==> config.mk <==
export PLATFORM = ihp-sg13g2
export DESIGN_NAME = instr_prefetch_buffer_flat
export DESIGN_NICKNAME = d
export VERILOG_FILES = /design/src/rtl/pipeline_pkg.sv /design/src/rtl/instr_prefetch_buffer_if.sv /design/src/rtl/instr_prefetch_buffer_byte_fifo.sv /design/src/rtl/instr_prefetch_buffer.sv /design/src/flat_wrapper.sv
export SDC_FILE = /design/constraint.sdc
export NUM_CORES = 1
export LEC_CHECK = 0
export ABC_CLOCK_PERIOD_IN_PS = 4090
export BUFFER_PORTS_ARGS = -buffer_cell sg13g2_buf_2
export CORE_MARGIN = 20
export CORE_UTILIZATION = 30
export CTS_CLUSTER_SIZE = 4
export DETAILED_ROUTE_END_ITERATION = 8
export MAX_ROUTING_LAYER = Metal4
export PLACE_DENSITY = 0.55
export REMOVE_ABC_BUFFERS = 1
export SKIP_LAST_GASP = 1
export SLEW_MARGIN = 5
export SYNTH_ARGS = -nofsm -noshare
export SYNTH_HDL_FRONTEND = slang
export SYNTH_SLANG_ARGS = --single-unit
==> constraint.sdc <==
create_clock -name clk -period 4.09 [get_ports clk]
set_input_delay 0.2045 -clock clk [delete_from_list [all_inputs] [get_ports clk]]
set_output_delay 0.2045 -clock clk [all_outputs]
set_load 0.05 [all_outputs]
==> src/rtl/pipeline_pkg.sv <==
// Shared front-end pipeline definitions: instruction/word sizing, prefetch
// buffer state encoding and a consume-length validity helper.
package pipeline_pkg;

  localparam int unsigned INSTR_MAX_BYTES = 5;
  localparam int unsigned WORD_BYTES      = 4;
  localparam int unsigned WORD_W          = 8 * WORD_BYTES;

  typedef logic [WORD_W-1:0]            word_t;
  typedef logic [8*INSTR_MAX_BYTES-1:0] instr_t;

  // Prefetch buffer states (legacy-compatible encoding)
  localparam logic [0:0] ST_RUN   = 1'b0;
  localparam logic [0:0] ST_FLUSH = 1'b1;

  // A consume length is meaningful only in 1..INSTR_MAX_BYTES
  function automatic logic len_ok(input logic [2:0] len);
    return (len != 3'd0) && (len <= 3'(INSTR_MAX_BYTES));
  endfunction

endpackage

==> src/rtl/instr_prefetch_buffer_if.sv <==
// Prefetch buffer bus bundle.
//   memory side : mem_req_valid/addr/ready (request), mem_rsp_valid/data (in-order response)
//   fetch side  : out_valid/instr/pc (head of queue), consume/consume_len,
//                 redirect/redirect_pc (taken jump), halt (stop new requests)
// master = prefetch buffer, slave = memory + fetch/execute environment.
interface instr_prefetch_buffer_if;
  import pipeline_pkg::*;

  logic       mem_req_valid;
  word_t      mem_req_addr;
  logic       mem_req_ready;
  logic       mem_rsp_valid;
  word_t      mem_rsp_data;
  logic       out_valid;
  instr_t     out_instr;
  word_t      out_pc;
  logic       consume;
  logic [2:0] consume_len;
  logic       redirect;
  word_t      redirect_pc;
  logic       halt;

  modport master (
    output mem_req_valid, mem_req_addr, out_valid, out_instr, out_pc,
    input  mem_req_ready, mem_rsp_valid, mem_rsp_data,
           consume, consume_len, redirect, redirect_pc, halt
  );

  modport slave (
    input  mem_req_valid, mem_req_addr, out_valid, out_instr, out_pc,
    output mem_req_ready, mem_rsp_valid, mem_rsp_data,
           consume, consume_len, redirect, redirect_pc, halt
  );
endinterface

==> src/rtl/instr_prefetch_buffer_byte_fifo.sv <==
// byte_fifo: circular byte storage for the prefetch buffer.
//   clk, rst        : clock, async active-low reset (pointers only)
//   clr_i           : empty the queue; read pointer restarts at clr_skip_i so
//                     the leading bytes of the next pushed word are skipped
//   push_i/data     : append one little-endian word (4 bytes)
//   pop_i/pop_len_i : advance head by 1..5 bytes
//   peek_o          : 5 bytes starting at head, head byte in [7:0]
// Occupancy is tracked by the parent; pointers wrap modulo DEPTH_BYTES.
module byte_fifo
  import pipeline_pkg::*;
#(
  parameter int unsigned DEPTH_BYTES = 16,
  parameter logic [1:0]  RESET_SKIP  = 2'b00
) (
  input  logic       clk,
  input  logic       rst,
  input  logic       clr_i,
  input  logic [1:0] clr_skip_i,
  input  logic       push_i,
  input  word_t      push_data_i,
  input  logic       pop_i,
  input  logic [2:0] pop_len_i,
  output instr_t     peek_o
);

  localparam int unsigned PW = $clog2(DEPTH_BYTES);

  logic [PW-1:0] rd_ptr_q, wr_ptr_q;
  logic [7:0]    mem_q [DEPTH_BYTES];

  always_ff @(posedge clk or negedge rst) begin
    if (!rst) begin
      wr_ptr_q <= '0;
      rd_ptr_q <= PW'(RESET_SKIP);
    end else if (clr_i) begin
      wr_ptr_q <= '0;
      rd_ptr_q <= PW'(clr_skip_i);
    end else begin
      if (push_i) wr_ptr_q <= wr_ptr_q + PW'(WORD_BYTES);
      if (pop_i)  rd_ptr_q <= rd_ptr_q + PW'(pop_len_i);
    end
  end

  always_ff @(posedge clk) begin
    if (push_i && !clr_i) begin
      for (int unsigned i = 0; i < WORD_BYTES; i++) begin
        mem_q[wr_ptr_q + PW'(i)] <= push_data_i[8*i +: 8];
      end
    end
  end

  always_comb begin
    peek_o = '0;
    for (int unsigned i = 0; i < INSTR_MAX_BYTES; i++) begin
      peek_o[8*i +: 8] = mem_q[rd_ptr_q + PW'(i)];
    end
  end

endmodule

==> src/rtl/instr_prefetch_buffer.sv <==
// instr_prefetch_buffer: fetches aligned words from instruction memory into a
// byte queue and presents the next 5 bytes to the decoder.
//   clk  : clock, rising edge
//   rst  : asynchronous active-low reset
//   bus  : instr_prefetch_buffer_if.master (memory request/response,
//          out_valid/out_instr/out_pc, consume, redirect, halt)
// A redirect empties the queue; requests already in flight at that point are
// counted as stale and their responses are dropped in FLUSH.
module instr_prefetch_buffer
  import pipeline_pkg::*;
#(
  parameter int unsigned DEPTH_BYTES     = 16,
  parameter int unsigned MAX_OUTSTANDING = 2,
  parameter logic [31:0] RESET_PC        = 32'h0
) (
  input logic clk,
  input logic rst,
  instr_prefetch_buffer_if.master bus
);

  localparam int unsigned CW = $clog2(DEPTH_BYTES) + 1;
  localparam int unsigned OW = $clog2(MAX_OUTSTANDING + 1);

  logic [0:0]    state_q, state_d;
  logic [CW-1:0] count_q, count_d;
  logic [OW-1:0] outst_q, outst_d;
  logic [OW-1:0] stale_q, stale_d;
  logic          req_valid_q, req_valid_d;
  word_t         req_addr_q, req_addr_d;
  word_t         out_pc_q, out_pc_d;
  logic [1:0]    drop_q, drop_d;

  logic   out_valid;
  logic   acc, rsp_take, push, pop;
  instr_t peek;

  assign out_valid = (count_q >= CW'(INSTR_MAX_BYTES));
  assign acc       = req_valid_q && bus.mem_req_ready;
  // Responses with nothing in flight (e.g. left over from before reset) are ignored
  assign rsp_take  = bus.mem_rsp_valid && (outst_q != '0);
  assign push      = rsp_take && (state_q == ST_RUN) && (stale_q == '0) && !bus.redirect;
  assign pop       = bus.consume && out_valid && len_ok(bus.consume_len) && !bus.redirect;

  always_comb begin
    state_d     = state_q;
    count_d     = count_q;
    outst_d     = outst_q + OW'(acc) - OW'(rsp_take);
    stale_d     = stale_q;
    req_valid_d = req_valid_q;
    req_addr_d  = req_addr_q;
    out_pc_d    = out_pc_q;
    drop_d      = drop_q;

    if (bus.redirect) begin
      // Everything still in flight after this cycle belongs to the old stream
      count_d     = '0;
      out_pc_d    = bus.redirect_pc;
      drop_d      = bus.redirect_pc[1:0];
      stale_d     = outst_d;
      state_d     = (outst_d != '0) ? ST_FLUSH : ST_RUN;
      req_addr_d  = {bus.redirect_pc[31:2], 2'b00};
      req_valid_d = 1'b0;
    end else begin
      if (pop) begin
        count_d  = count_d - CW'(bus.consume_len);
        out_pc_d = out_pc_q + 32'(bus.consume_len);
      end
      if (push) begin
        // First word after a redirect contributes only the bytes at/after the target
        count_d = count_d + CW'(3'd4 - {1'b0, drop_q});
        drop_d  = 2'b00;
      end
      if ((state_q == ST_FLUSH) && rsp_take) begin
        stale_d = stale_q - OW'(1);
        if (stale_d == '0) state_d = ST_RUN;
      end
      if (acc) req_addr_d = req_addr_q + 32'd4;

      if (req_valid_q && !bus.mem_req_ready) begin
        req_valid_d = 1'b1;
      end else begin
        // Reserve queue space for every in-flight word plus the new one
        req_valid_d = (state_d == ST_RUN) && !bus.halt &&
                      (32'(outst_d) < MAX_OUTSTANDING) &&
                      ((32'(count_d) + 32'd4 * (32'(outst_d) + 32'd1)) <= DEPTH_BYTES);
      end
    end
  end

  always_ff @(posedge clk or negedge rst) begin
    if (!rst) begin
      state_q     <= ST_RUN;
      count_q     <= '0;
      outst_q     <= '0;
      stale_q     <= '0;
      req_valid_q <= 1'b0;
      req_addr_q  <= {RESET_PC[31:2], 2'b00};
      out_pc_q    <= RESET_PC;
      drop_q      <= RESET_PC[1:0];
    end else begin
      state_q     <= state_d;
      count_q     <= count_d;
      outst_q     <= outst_d;
      stale_q     <= stale_d;
      req_valid_q <= req_valid_d;
      req_addr_q  <= req_addr_d;
      out_pc_q    <= out_pc_d;
      drop_q      <= drop_d;
    end
  end

  byte_fifo #(
    .DEPTH_BYTES (DEPTH_BYTES),
    .RESET_SKIP  (RESET_PC[1:0])
  ) u_fifo (
    .clk         (clk),
    .rst         (rst),
    .clr_i       (bus.redirect),
    .clr_skip_i  (bus.redirect_pc[1:0]),
    .push_i      (push),
    .push_data_i (bus.mem_rsp_data),
    .pop_i       (pop),
    .pop_len_i   (bus.consume_len),
    .peek_o      (peek)
  );

  assign bus.mem_req_valid = req_valid_q;
  assign bus.mem_req_addr  = req_addr_q;
  assign bus.out_valid     = out_valid;
  assign bus.out_instr     = out_valid ? peek : '0;
  assign bus.out_pc        = out_pc_q;

endmodule

==> src/flat_wrapper.sv <==
// flat-port wrapper written by rule: the top's interface ports become plain ports
module instr_prefetch_buffer_flat import pipeline_pkg::*;
#(
  parameter int unsigned DEPTH_BYTES     = 16,
  parameter int unsigned MAX_OUTSTANDING = 2,
  parameter logic [31:0] RESET_PC        = 32'h0
)
  (clk, rst, bus_mem_req_valid, bus_mem_req_addr, bus_out_valid, bus_out_instr, bus_out_pc, bus_mem_req_ready, bus_mem_rsp_valid, bus_mem_rsp_data, bus_consume, bus_consume_len, bus_redirect, bus_redirect_pc, bus_halt);
  instr_prefetch_buffer_if bus_i ();
  input logic clk;
  input logic rst;
  output wire logic [$bits(bus_i.mem_req_valid)-1:0] bus_mem_req_valid;
  output wire logic [$bits(bus_i.mem_req_addr)-1:0] bus_mem_req_addr;
  output wire logic [$bits(bus_i.out_valid)-1:0] bus_out_valid;
  output wire logic [$bits(bus_i.out_instr)-1:0] bus_out_instr;
  output wire logic [$bits(bus_i.out_pc)-1:0] bus_out_pc;
  input wire logic [$bits(bus_i.mem_req_ready)-1:0] bus_mem_req_ready;
  input wire logic [$bits(bus_i.mem_rsp_valid)-1:0] bus_mem_rsp_valid;
  input wire logic [$bits(bus_i.mem_rsp_data)-1:0] bus_mem_rsp_data;
  input wire logic [$bits(bus_i.consume)-1:0] bus_consume;
  input wire logic [$bits(bus_i.consume_len)-1:0] bus_consume_len;
  input wire logic [$bits(bus_i.redirect)-1:0] bus_redirect;
  input wire logic [$bits(bus_i.redirect_pc)-1:0] bus_redirect_pc;
  input wire logic [$bits(bus_i.halt)-1:0] bus_halt;
  assign bus_mem_req_valid = bus_i.mem_req_valid;
  assign bus_mem_req_addr = bus_i.mem_req_addr;
  assign bus_out_valid = bus_i.out_valid;
  assign bus_out_instr = bus_i.out_instr;
  assign bus_out_pc = bus_i.out_pc;
  assign bus_i.mem_req_ready = bus_mem_req_ready;
  assign bus_i.mem_rsp_valid = bus_mem_rsp_valid;
  assign bus_i.mem_rsp_data = bus_mem_rsp_data;
  assign bus_i.consume = bus_consume;
  assign bus_i.consume_len = bus_consume_len;
  assign bus_i.redirect = bus_redirect;
  assign bus_i.redirect_pc = bus_redirect_pc;
  assign bus_i.halt = bus_halt;
  instr_prefetch_buffer #(.DEPTH_BYTES(DEPTH_BYTES), .MAX_OUTSTANDING(MAX_OUTSTANDING), .RESET_PC(RESET_PC)) u_core (.clk(clk), .rst(rst), .bus(bus_i));
endmodule
==> flow_summary.json, run 1 <==
{
  "synth_cell_types": 36,
  "endpoint_kind": "output port",
  "clk_pin_slew_ps": 20,
  "postSynthAreaPerCell_um2": 19.1,
  "min_period_over_period_pct": 75.3,
  "grt_pass1_vias": 11700,
  "routabilityCongestion": 0.612,
  "slew_violations": 0,
  "p_total_uw": 8010,
  "skew_ps": 6.80,
  "cts_resized": 0,
  "synth_top_cell_by_area": "dfrbpq_1",
  "grt_pass1_wl_mm": 90.6,
  "setup_viol": 0,
  "crit_path_cell_trace": "buf_2 -> buf_1 -> buf_1 -> buf_1 -> buf_1 -> buf_1 -> mux4_1 -> nor2b_1 -> a21oi_1 -> a221oi_1 -> buf_2",
  "vias": 10800,
  "nets": 1694,
  "dp_hpwl_mm": 47.6,
  "grt_overflow": 0,
  "maxCapViolCount": 0,
  "crit_path_frequent_cell": "buf_1",
  "power_density_nw_per_um2": 260,
  "taps": 0,
  "arrival_ps": 2880,
  "synth_seq_cells": 209,
  "crit_required_ps": 3890,
  "holdCritPathClass": "input pin to flip-flop",
  "grt_max_degree": 9,
  "clock_latency_ps": 280,
  "die_w_um": 337,
  "detail-route-antenna-nets": 0,
  "syn_inst": 1385,
  "portBuffers": 177,
  "vias_per_cell": 6.68,
  "path_delay_family": "buffers and inverters",
  "metal2_length_mm": 30.3,
  "metal4_length_um": 913,
  "final_cell_mix": "dfrbpq_1, mux2_1, buf_2, mux4_1, tiehi",
  "drv_fanout": 0,
  "dieArea_um2": 113000,
  "final_common_cell": "dfrbpq_1",
  "ctsHtreeMaxLevel": 3,
  "worstHoldPathCells": 3,
  "coreArea_um2": 86300,
  "cts_tree": "built",
  "dr.first_iter.drc_count": 512,
  "drt_pre_antenna_iters": 4,
  "p_leak_uw": 3.67,
  "post-cts-setup-buffers": 0,
  "root_buffer": "buf_16",
  "path_class": "flip-flop to output port",
  "ys_warn_count": 1,
  "critical_path.max_stage_delay_ps": 330,
  "antennaDiodeCount": 0,
  "wl_metal3_mm": 30.3,
  "synth_area_leaders": "dfrbpq_1, mux4_1, mux2_1",
  "antenna_found_initial": 0,
  "die_y_um": 337,
  "relSlewSlack_pct": 74.6,
  "timing.hold.ws_ps": 115,
  "pin_count": 180,
  "synth_flop_cell": "dfrbpq_1",
  "finalCriticalPeriod_ps": 3080,
  "start_util_pct": 30.6,
  "status": "complete, no violations",
  "worstSetupPathDepth": 11,
  "totalWireLength_mm": 61.5,
  "worst_path_max_delay_cell": "buf_1",
  "crit_fanout": 8,
  "yosysSeqAreaShare_pct": 38.7,
  "cts_buffer_depth": 3,
  "finalHoldViolations": 0,
  "worstRegToRegCells": 10,
  "rows": 77,
  "avgRoutedWirePerCell_um": 37.9,
  "path_buf_inv": 7,
  "fmax_mhz": 325,
  "rsz0062_at_grt": "no",
  "syn-cell-area_um2": 26400,
  "areaGrowthSynthToFinish_pct": 16.6,
  "vdd_drop_max_v": 0.00329,
  "drc": 0,
  "clock-sinks": 209,
  "track_usage_pct": 9.61,
  "numCtsBuffers": 62,
  "synth_top_area_share_pct": 38.7,
  "cts_hold_buf": 0,
  "drive_gt1_share_pct": 15.7,
  "worst_pin_slew_ps": 636,
  "crit_path_start_kind": "flip-flop"
}
==> synthesized netlist by cell type, drive strengths merged (2+ instances only) <==
master and instances:
dfrbpq 209, nand3 32, a21oi 50, a21o 9
and3 8, mux4 130, inv 37, mux2 189
nand2 79, or3 5, or2 3, nand4 19
o21ai 87, xnor2 35, or4 2, xor2 28
nor2b 24, nor4 3, a221oi 32, nor2 64
and2 36, a22oi 7, nand2b 9, nand3b 5
nor3 14, and4 7, buf 260
==> area by class of cell <==
type / instances / area, µm²
fill: 5372 / 55500
multi-input combinational: 877 / 14000
sequential: 209 / 10200
clock buffer: 65 / 2950
timing repair buffer: 303 / 2530
tie: 130 / 943
inverter: 37 / 201
clock inverter: 2 / 12.7
==> state kept, by name, summed over array words and instances (netlist names) <==
name,cells
u_core.bus.mem_req_valid,1
u_core.count_q,5
u_core.outst_q,2
u_core.u_fifo.rd_ptr_q,4
u_core.stale_q,2
u_core.drop_q,2
u_core.bus.mem_req_addr,30
u_core.u_fifo.wr_ptr_q,2
u_core.u_fifo.mem_q,128
u_core.state_q,1
u_core.bus.out_pc,32
==> cell families (layout without fill, tap and decap cells) <==
logic type	after synthesis	count (layout)	synth area share, %
compound gates	185	185	7.18
xor+xnor	63	63	3.46
buf+inv	297	407	8.45
flops	209	209	38.7
mux	319	319	31.7
other cells	2	130	0.0549
simple gates	310	310	10.4
==> layer usage <==
metal	GRT usage (%)	vias up	share of wire [%]
Metal5	-	-	0
Metal4	0.0749	0	1.5
Metal3	12.2	158	49
Metal2	15.9	5123	49
Metal1	-	5560	-
==> final timing paths <==
| kind | slack [ps] | start | to |
|---|---|---|---|
| setup / recovery | 1010 | u_core.u_fifo.rd_ptr_q[0] | bus_out_instr[33] |
| hold / removal | 110 | bus_redirect_pc[24] | u_core.bus.out_pc[24] |
| setup reg to reg | 1560 | u_core.count_q[1] | u_core.bus.mem_req_valid |
| hold reg to reg | 330 | u_core.bus.out_pc[30] | u_core.bus.out_pc[30] |
| max in group asynchronous | 2910 | rst | u_core.u_fifo.rd_ptr_q[1] |
| min in group asynchronous | 170 | rst | u_core.bus.mem_req_addr[5] |
==> worst min-delay path, stage by stage <==
cell and delay (ps):
buf_2 60, nand2_1 50, nand2_1 40
==> where the power goes <==
| group | internal, µW | total (µW) | switching (µW) |
|---|---|---|---|
| logic | 819 | 1380 | 564 |
| clock network | 2300 | 3160 | 856 |
| registers | 3180 | 3470 | 289 |
| total | 6300 | 8010 | 1710 |
==> stage by stage <==
| step | std cells | worst slack [ps] | TNS (ps) | instance area, µm² | util (%) |
|---|---|---|---|---|---|
| 4_1_cts | 1623 | 979 | 0 | 30800 | 35.7 |
| 3_5_place_dp | 1556 | 1320 | 0 | 27900 | 32.3 |
| 5_1_grt | 1623 | 812 | 0 | 30800 | 35.7 |
| 2_1_floorplan | 1253 | -2020 | -35940 | 25300 | - |
| 6_report | 1623 | 1010 | 0 | 30800 | 35.7 |
| 3_3_place_gp | 1556 | 1370 | 0 | 27900 | 32.3 |
No activity file was read; power rests on OpenSTA's default activity.
==> run 2: changes to the inputs <==
Settings changed: ABC_AREA from default to 1, ABC_CLOCK_PERIOD_IN_PS 4090 to 3000, PLACE_DENSITY 0.55 to 0.56.
Clock period 4.09 ns to 3 ns, I/O delays scaled along.
==> flow_summary.json, run 2 <==
{
  "status": "complete, no violations",
  "root_buffer": "buf_16",
  "path_buf_inv": 0,
  "crit_path_cell_trace": "nand3_1 -> nor3_2 -> nand4_1 -> nor3_2 -> nand4_1 -> nor3_1 -> nand4_1 -> nor3_2 -> nand4_1 -> nor3_2 -> nand3_1 -> nand2b_1 -> nand3_1 -> nand2_1",
  "synth_flop_cell": "dfrbpq_1",
  "grt_pass1_wl_mm": 99.1,
  "drc": 0,
  "p_leak_uw": 3.35,
  "seqPwrFrac_pct": 43.8,
  "dp_hpwl_mm": 52.9,
  "pwr-share-comb_pct": 16.6,
  "rows": 75,
  "finalCriticalPeriod_ps": 2710,
  "cts_tree": "built",
  "setup_viol": 0,
  "numCtsBuffers": 62,
  "synth.most_common_cell": "nand2_1",
  "drive_gt1_share_pct": 11.7,
  "fin_tns_setup_ps": 0,
  "vdd_drop_max_v": 0.0139,
  "stdcell_count": 2327,
  "worst_pin_slew_ps": 608,
  "track_usage_pct": 10.9,
  "switching_power_uw": 2660,
  "areaGrowthSynthToFinish_pct": 22.1,
  "min-delay-start": "bus_mem_rsp_data[21]",
  "antenna_found_initial": 0,
  "vias_per_cell": 6.10,
  "cts_resized": 0,
  "p_int_uw": 8260,
  "skew_ps": 8.00,
  "routabilityCongestion": 0.721,
  "dieArea_um2": 108000,
  "critical_path.max_stage_delay_ps": 290,
  "min_period_over_period_pct": 90.2,
  "worstHoldPathCells": 3,
  "ys_warn_count": 1,
  "power_density_nw_per_um2": 358,
  "synth_area_leaders": "dfrbpq_1, o21ai_1, nand2_1",
  "taps": 0,
  "worst_path_max_delay_cell": "nand4_1",
  "syn_inst": 1922,
  "power.share.clock_pct": 39.6,
  "nets": 2398,
  "clock-sinks": 209,
  "clk_pin_slew_ps": 20,
  "grt_overflow": 0,
  "ctsHtreeMaxLevel": 3,
  "cts_buffer_depth": 3,
  "grt_pass1_vias": 14300,
  "dr.first_iter.drc_count": 744,
  "coreArea_um2": 81600,
  "finalHoldViolations": 0,
  "fillers": 5335,
  "dpl.cell_count": 2255,
  "crit_fanout": 6,
  "p_total_uw": 10900,
  "rsz0062_at_grt": "no",
  "rr_endpoint": "u_core.bus.mem_req_addr[30]",
  "slew_violations": 0,
  "r2r_setup_slack_ps": 290,
  "drt_pre_antenna_iters": 4,
  "holdCritPathClass": "input pin to flip-flop",
  "syn-cell-area_um2": 25000,
  "largest-register": "u_core.u_fifo.mem_q",
  "ys_top_cells_by_count": "nand2_1, o21ai_1, dfrbpq_1",
  "synth_top_area_share_pct": 41.0,
  "detail-route-antenna-nets": 0,
  "arrival_ps": 2870,
  "synth_seq_cells": 209,
  "path_class": "flip-flop to flip-flop",
  "pin_count": 180,
  "maxCapViolCount": 0,
  "start_util_pct": 30.6,
  "clock_latency_ps": 290,
  "antennaDiodeCount": 0,
  "synth_top_cell_by_area": "dfrbpq_1",
  "yosysSeqAreaShare_pct": 41.0,
  "final_cell_mix": "nand2_1, o21ai_1, dfrbpq_1, inv_1, buf_1",
  "die_w_um": 328,
  "die_y_um": 328,
  "relSlewSlack_pct": 75.7,
  "switching_share_pct": 24.3,
  "path_delay_family": "simple AND/OR/NAND/NOR gates",
  "portBuffers": 177,
  "totalWireLength_mm": 66.1,
  "worstRegToRegCells": 14,
  "crit_required_ps": 3160,
  "final_common_cell": "nand2_1",
  "postSynthAreaPerCell_um2": 13.0,
  "drv_fanout": 0,
  "crit_path_start_kind": "flip-flop",
  "cts_hold_buf": 5,
  "synth_cell_types": 34,
  "fmax_mhz": 370,
  "holdPathEnd": "u_core.u_fifo.mem_q[14][5]",
  "grt_max_degree": 9,
  "vias": 14200,
  "post-cts-setup-buffers": 0,
  "largest_reg_flops": 128,
  "timing.rr.start": "u_core.bus.mem_req_addr[2]",
  "endpoint_kind": "flip-flop",
  "avgRoutedWirePerCell_um": 28.4
}
run 2: through the flow:
stage	hold WS, ps	util, %	cell area, µm²	setup slack (ps)
5_1_grt	5.14	37.3	30500	27.1
6_report	44.2	37.3	30500	294
3_3_place_gp	279	33.6	27400	502
3_5_place_dp	281	33.6	27400	356
2_1_floorplan	203	-	24500	-2340
4_1_cts	0.0540	37.3	30500	333
run 2: cells by family after synthesis:
family	share of synthesized area (%)
other cells	0.0581
mux	0.436
flops	41.0
xor+xnor	3.08
buf+inv	10.1
simple gates	20.7
compound gates	24.7
run 2: worst register-to-register path, stage by stage, from the launching register on:
cell and delay (ps):
dfrbpq_1 240, nand3_1 220, nor3_2 190, nand4_1 260, nor3_2 180, nand4_1 290, nor3_1 150, nand4_1 190
nor3_2 110, nand4_1 200, nor3_2 210, nand3_1 150, nand2b_1 70, nand3_1 80, nand2_1 50
run 2: power groups by stage:
stage	clock network (µW)	logic (µW)	registers, µW
3_3_place_gp	0	1740	4790
5_1_grt	4490	2030	4830
3_5_place_dp	0	1780	4810
4_1_cts	4360	1800	4780
6_report	4320	1820	4780
2_1_floorplan	0	1110	4910
run 2: cell type report:
cell class	count	area [µm²]	share of cell area (%)
tie	130	943	3.09
clock buffer	65	2950	9.67
sequential	209	10200	33.6
clock inverter	2	12.7	0.0417
inverter	200	1090	3.58
timing repair buffer	369	3050	10.0
multi-input combinational	1352	12200	40.0
run 2: worst max-delay path by stage:
| stage | start | endpoint | slack (ps) | cells past startpoint |
|---|---|---|---|---|
| floorplan | u_core.u_fifo.rd_ptr_q[0] | bus_out_instr[10] | -2340 | 8 |
| global placement | u_core.bus.mem_req_addr[2] | u_core.bus.mem_req_addr[31] | 500 | 19 |
| detailed placement | u_core.bus.mem_req_addr[2] | u_core.bus.mem_req_addr[30] | 360 | 14 |
| CTS | u_core.bus.mem_req_addr[2] | u_core.bus.mem_req_addr[30] | 330 | 14 |
| global route | u_core.bus.mem_req_addr[2] | u_core.bus.mem_req_addr[30] | 30 | 14 |
| finish | u_core.bus.mem_req_addr[2] | u_core.bus.mem_req_addr[30] | 290 | 14 |
run 2: routing by layer:
metal | GRT usage (%) | wire length, µm | part of all wire (%)
Metal5 | - | 0 | 0
Metal4 | 0.411 | 3170 | 4.8
Metal3 | 13.7 | 31200 | 47
Metal2 | 18.0 | 31700 | 48
==> run 3: changes to the inputs <==
Settings changed: ABC_CLOCK_PERIOD_IN_PS 3000 to 2900.
Clock period 3 ns to 2.9 ns, I/O delays scaled along.
==> flow_summary.json, run 3 (same netlist as run 2, synthesis figures left out) <==
{
  "totalWireLength_mm": 65.8,
  "worstHoldPathCells": 3,
  "wl_metal3_mm": 31.7,
  "drt_pre_antenna_iters": 5,
  "post-cts-setup-buffers": 0,
  "root_buffer": "buf_16",
  "p_total_uw": 11300,
  "largest-register": "u_core.u_fifo.mem_q",
  "vdd_drop_max_v": 0.00999,
  "finalHoldViolations": 0,
  "avgRoutedWirePerCell_um": 28.3,
  "relSlewSlack_pct": 72.2,
  "vias_per_cell": 6.09,
  "maxCapViolCount": 0,
  "fmax_mhz": 385,
  "grt_max_degree": 9,
  "timing.hold.ws_ps": 39.3,
  "start_util_pct": 30.6,
  "status": "complete, no violations",
  "setup_viol": 0,
  "skew_ps": 9.85,
  "rows": 75,
  "final_common_cell": "nand2_1",
  "grt_pass1_wl_mm": 99.0,
  "final_cell_mix": "nand2_1, o21ai_1, dfrbpq_1, inv_1, buf_2",
  "metal2_length_mm": 31.5,
  "die_y_um": 328,
  "drc": 0,
  "ctsHtreeMaxLevel": 3,
  "nets": 2400,
  "drv_fanout": 0,
  "grt_pass1_vias": 14200,
  "finalCriticalPeriod_ps": 2600,
  "numCtsBuffers": 62,
  "path_class": "flip-flop to flip-flop",
  "dr.first_iter.drc_count": 809,
  "min_period_over_period_pct": 89.6,
  "drive_gt1_share_pct": 12.1,
  "crit_required_ps": 3060,
  "vias": 14200,
  "dp_hpwl_mm": 52.3,
  "holdCritPathClass": "input pin to flip-flop",
  "cts_resized": 0,
  "largest_reg_flops": 128,
  "stdcell_count": 2329,
  "grt_overflow": 0,
  "crit_fanout": 6,
  "antennaDiodeCount": 0,
  "cts_tree": "built",
  "areaGrowthSynthToFinish_pct": 22.5,
  "p_leak_uw": 3.35,
  "metal4_length_mm": 2.68,
  "clock_latency_ps": 280,
  "clock-sinks": 209,
  "coreArea_um2": 81600,
  "dieArea_um2": 108000,
  "taps": 0,
  "detail-route-antenna-nets": 0,
  "portBuffers": 177,
  "cts_buffer_depth": 3,
  "rsz0062_at_grt": "no",
  "slew_violations": 0,
  "arrival_ps": 2760,
  "worst_pin_slew_ps": 696,
  "die_w_um": 328,
  "power_density_nw_per_um2": 369,
  "routabilityCongestion": 0.718,
  "worstRegToRegCells": 19,
  "top_layer": "Metal4",
  "fin_util_pct": 37.5,
  "track_usage_pct": 10.9,
  "clk_pin_slew_ps": 20,
  "antenna_found_initial": 0,
  "crit_path_start_kind": "flip-flop",
  "dpl.cell_count": 2254,
  "endpoint_kind": "flip-flop",
  "pin_count": 180
}
run 3: cell count changes in the layout (fill, tap and decap cells not counted), sizes merged:
| cell | before | now |
|---|---|---|
| buf | 429 | 428 |
| dlygate4sd3 | 5 | 8 |
run 3: final timing paths:
check / startpoint / end / slack (ps)
worst max-delay path: u_core.bus.mem_req_addr[2] / u_core.bus.mem_req_addr[31] / 300
worst min-delay path: bus_mem_rsp_data[4] / u_core.u_fifo.mem_q[12][4] / 40
worst max register to register: u_core.bus.mem_req_addr[2] / u_core.bus.mem_req_addr[31] / 300
worst min register to register: u_core.u_fifo.mem_q[0][6] / u_core.u_fifo.mem_q[0][6] / 290
max in group asynchronous: rst / u_core.bus.out_pc[11] / 2000
min in group asynchronous: rst / u_core.bus.mem_req_addr[17] / 130
run 3: report_power, final:
part / total (µW) / internal, µW / switching, µW
Combinational: 1880 / 647 / 1230
Clock: 4480 / 3240 / 1230
Sequential: 4940 / 4660 / 281
Total: 11300 / 8550 / 2750
run 3: area by class of cell:
class	count	area, µm²
clock buffers	65	2950
flip-flops and latches	209	10200
fillers	5308	51100
tie cells	130	943
clock inverters	2	12.7
inverters	200	1090
repair buffers	371	3150
multi-input cells	1352	12200
run 3: repair_timing:
action	in CTS	in global routing
hold buffers	8	0
setup endpoints to repair	0	1
endpoints found under the hold margin	8	0
run 3: routing by layer:
layer   vias to the layer above  track usage (%)
Metal1                     7251                -
Metal2                     6511             17.9
Metal3                      430             13.8
Metal4                        0            0.269
Metal5                        -                -
run 3: critical path, stage by stage, from the launching register on:
cell      delay (ps)
dfrbpq_1         230
nand3_1          220
nor3_2           180
nand4_1          230
nor3_2           180
nand4_1          260
nor2b_2          110
nand2_1          120
nor2b_2           90
nand2_2           80
nor3_2           100
nand2_1          100
nor2_1           140
nand2_2           90
nor3_2            90
nand3_1          100
nand2_1           50
nand2_1           50
nand2_1           40
nand2_1           50
run 3: stage by stage:
| stage | TNS [ps] | setup slack (ps) | cell area [µm²] |
|---|---|---|---|
| global placement | 0 | 395 | 27500 |
| finish | 0 | 301 | 30600 |
| global route | 0 | 4.75 | 30600 |
| detailed placement | 0 | 317 | 27500 |
| floorplan | -69960 | -2430 | 24500 |
| CTS | 0 | 234 | 30600 |
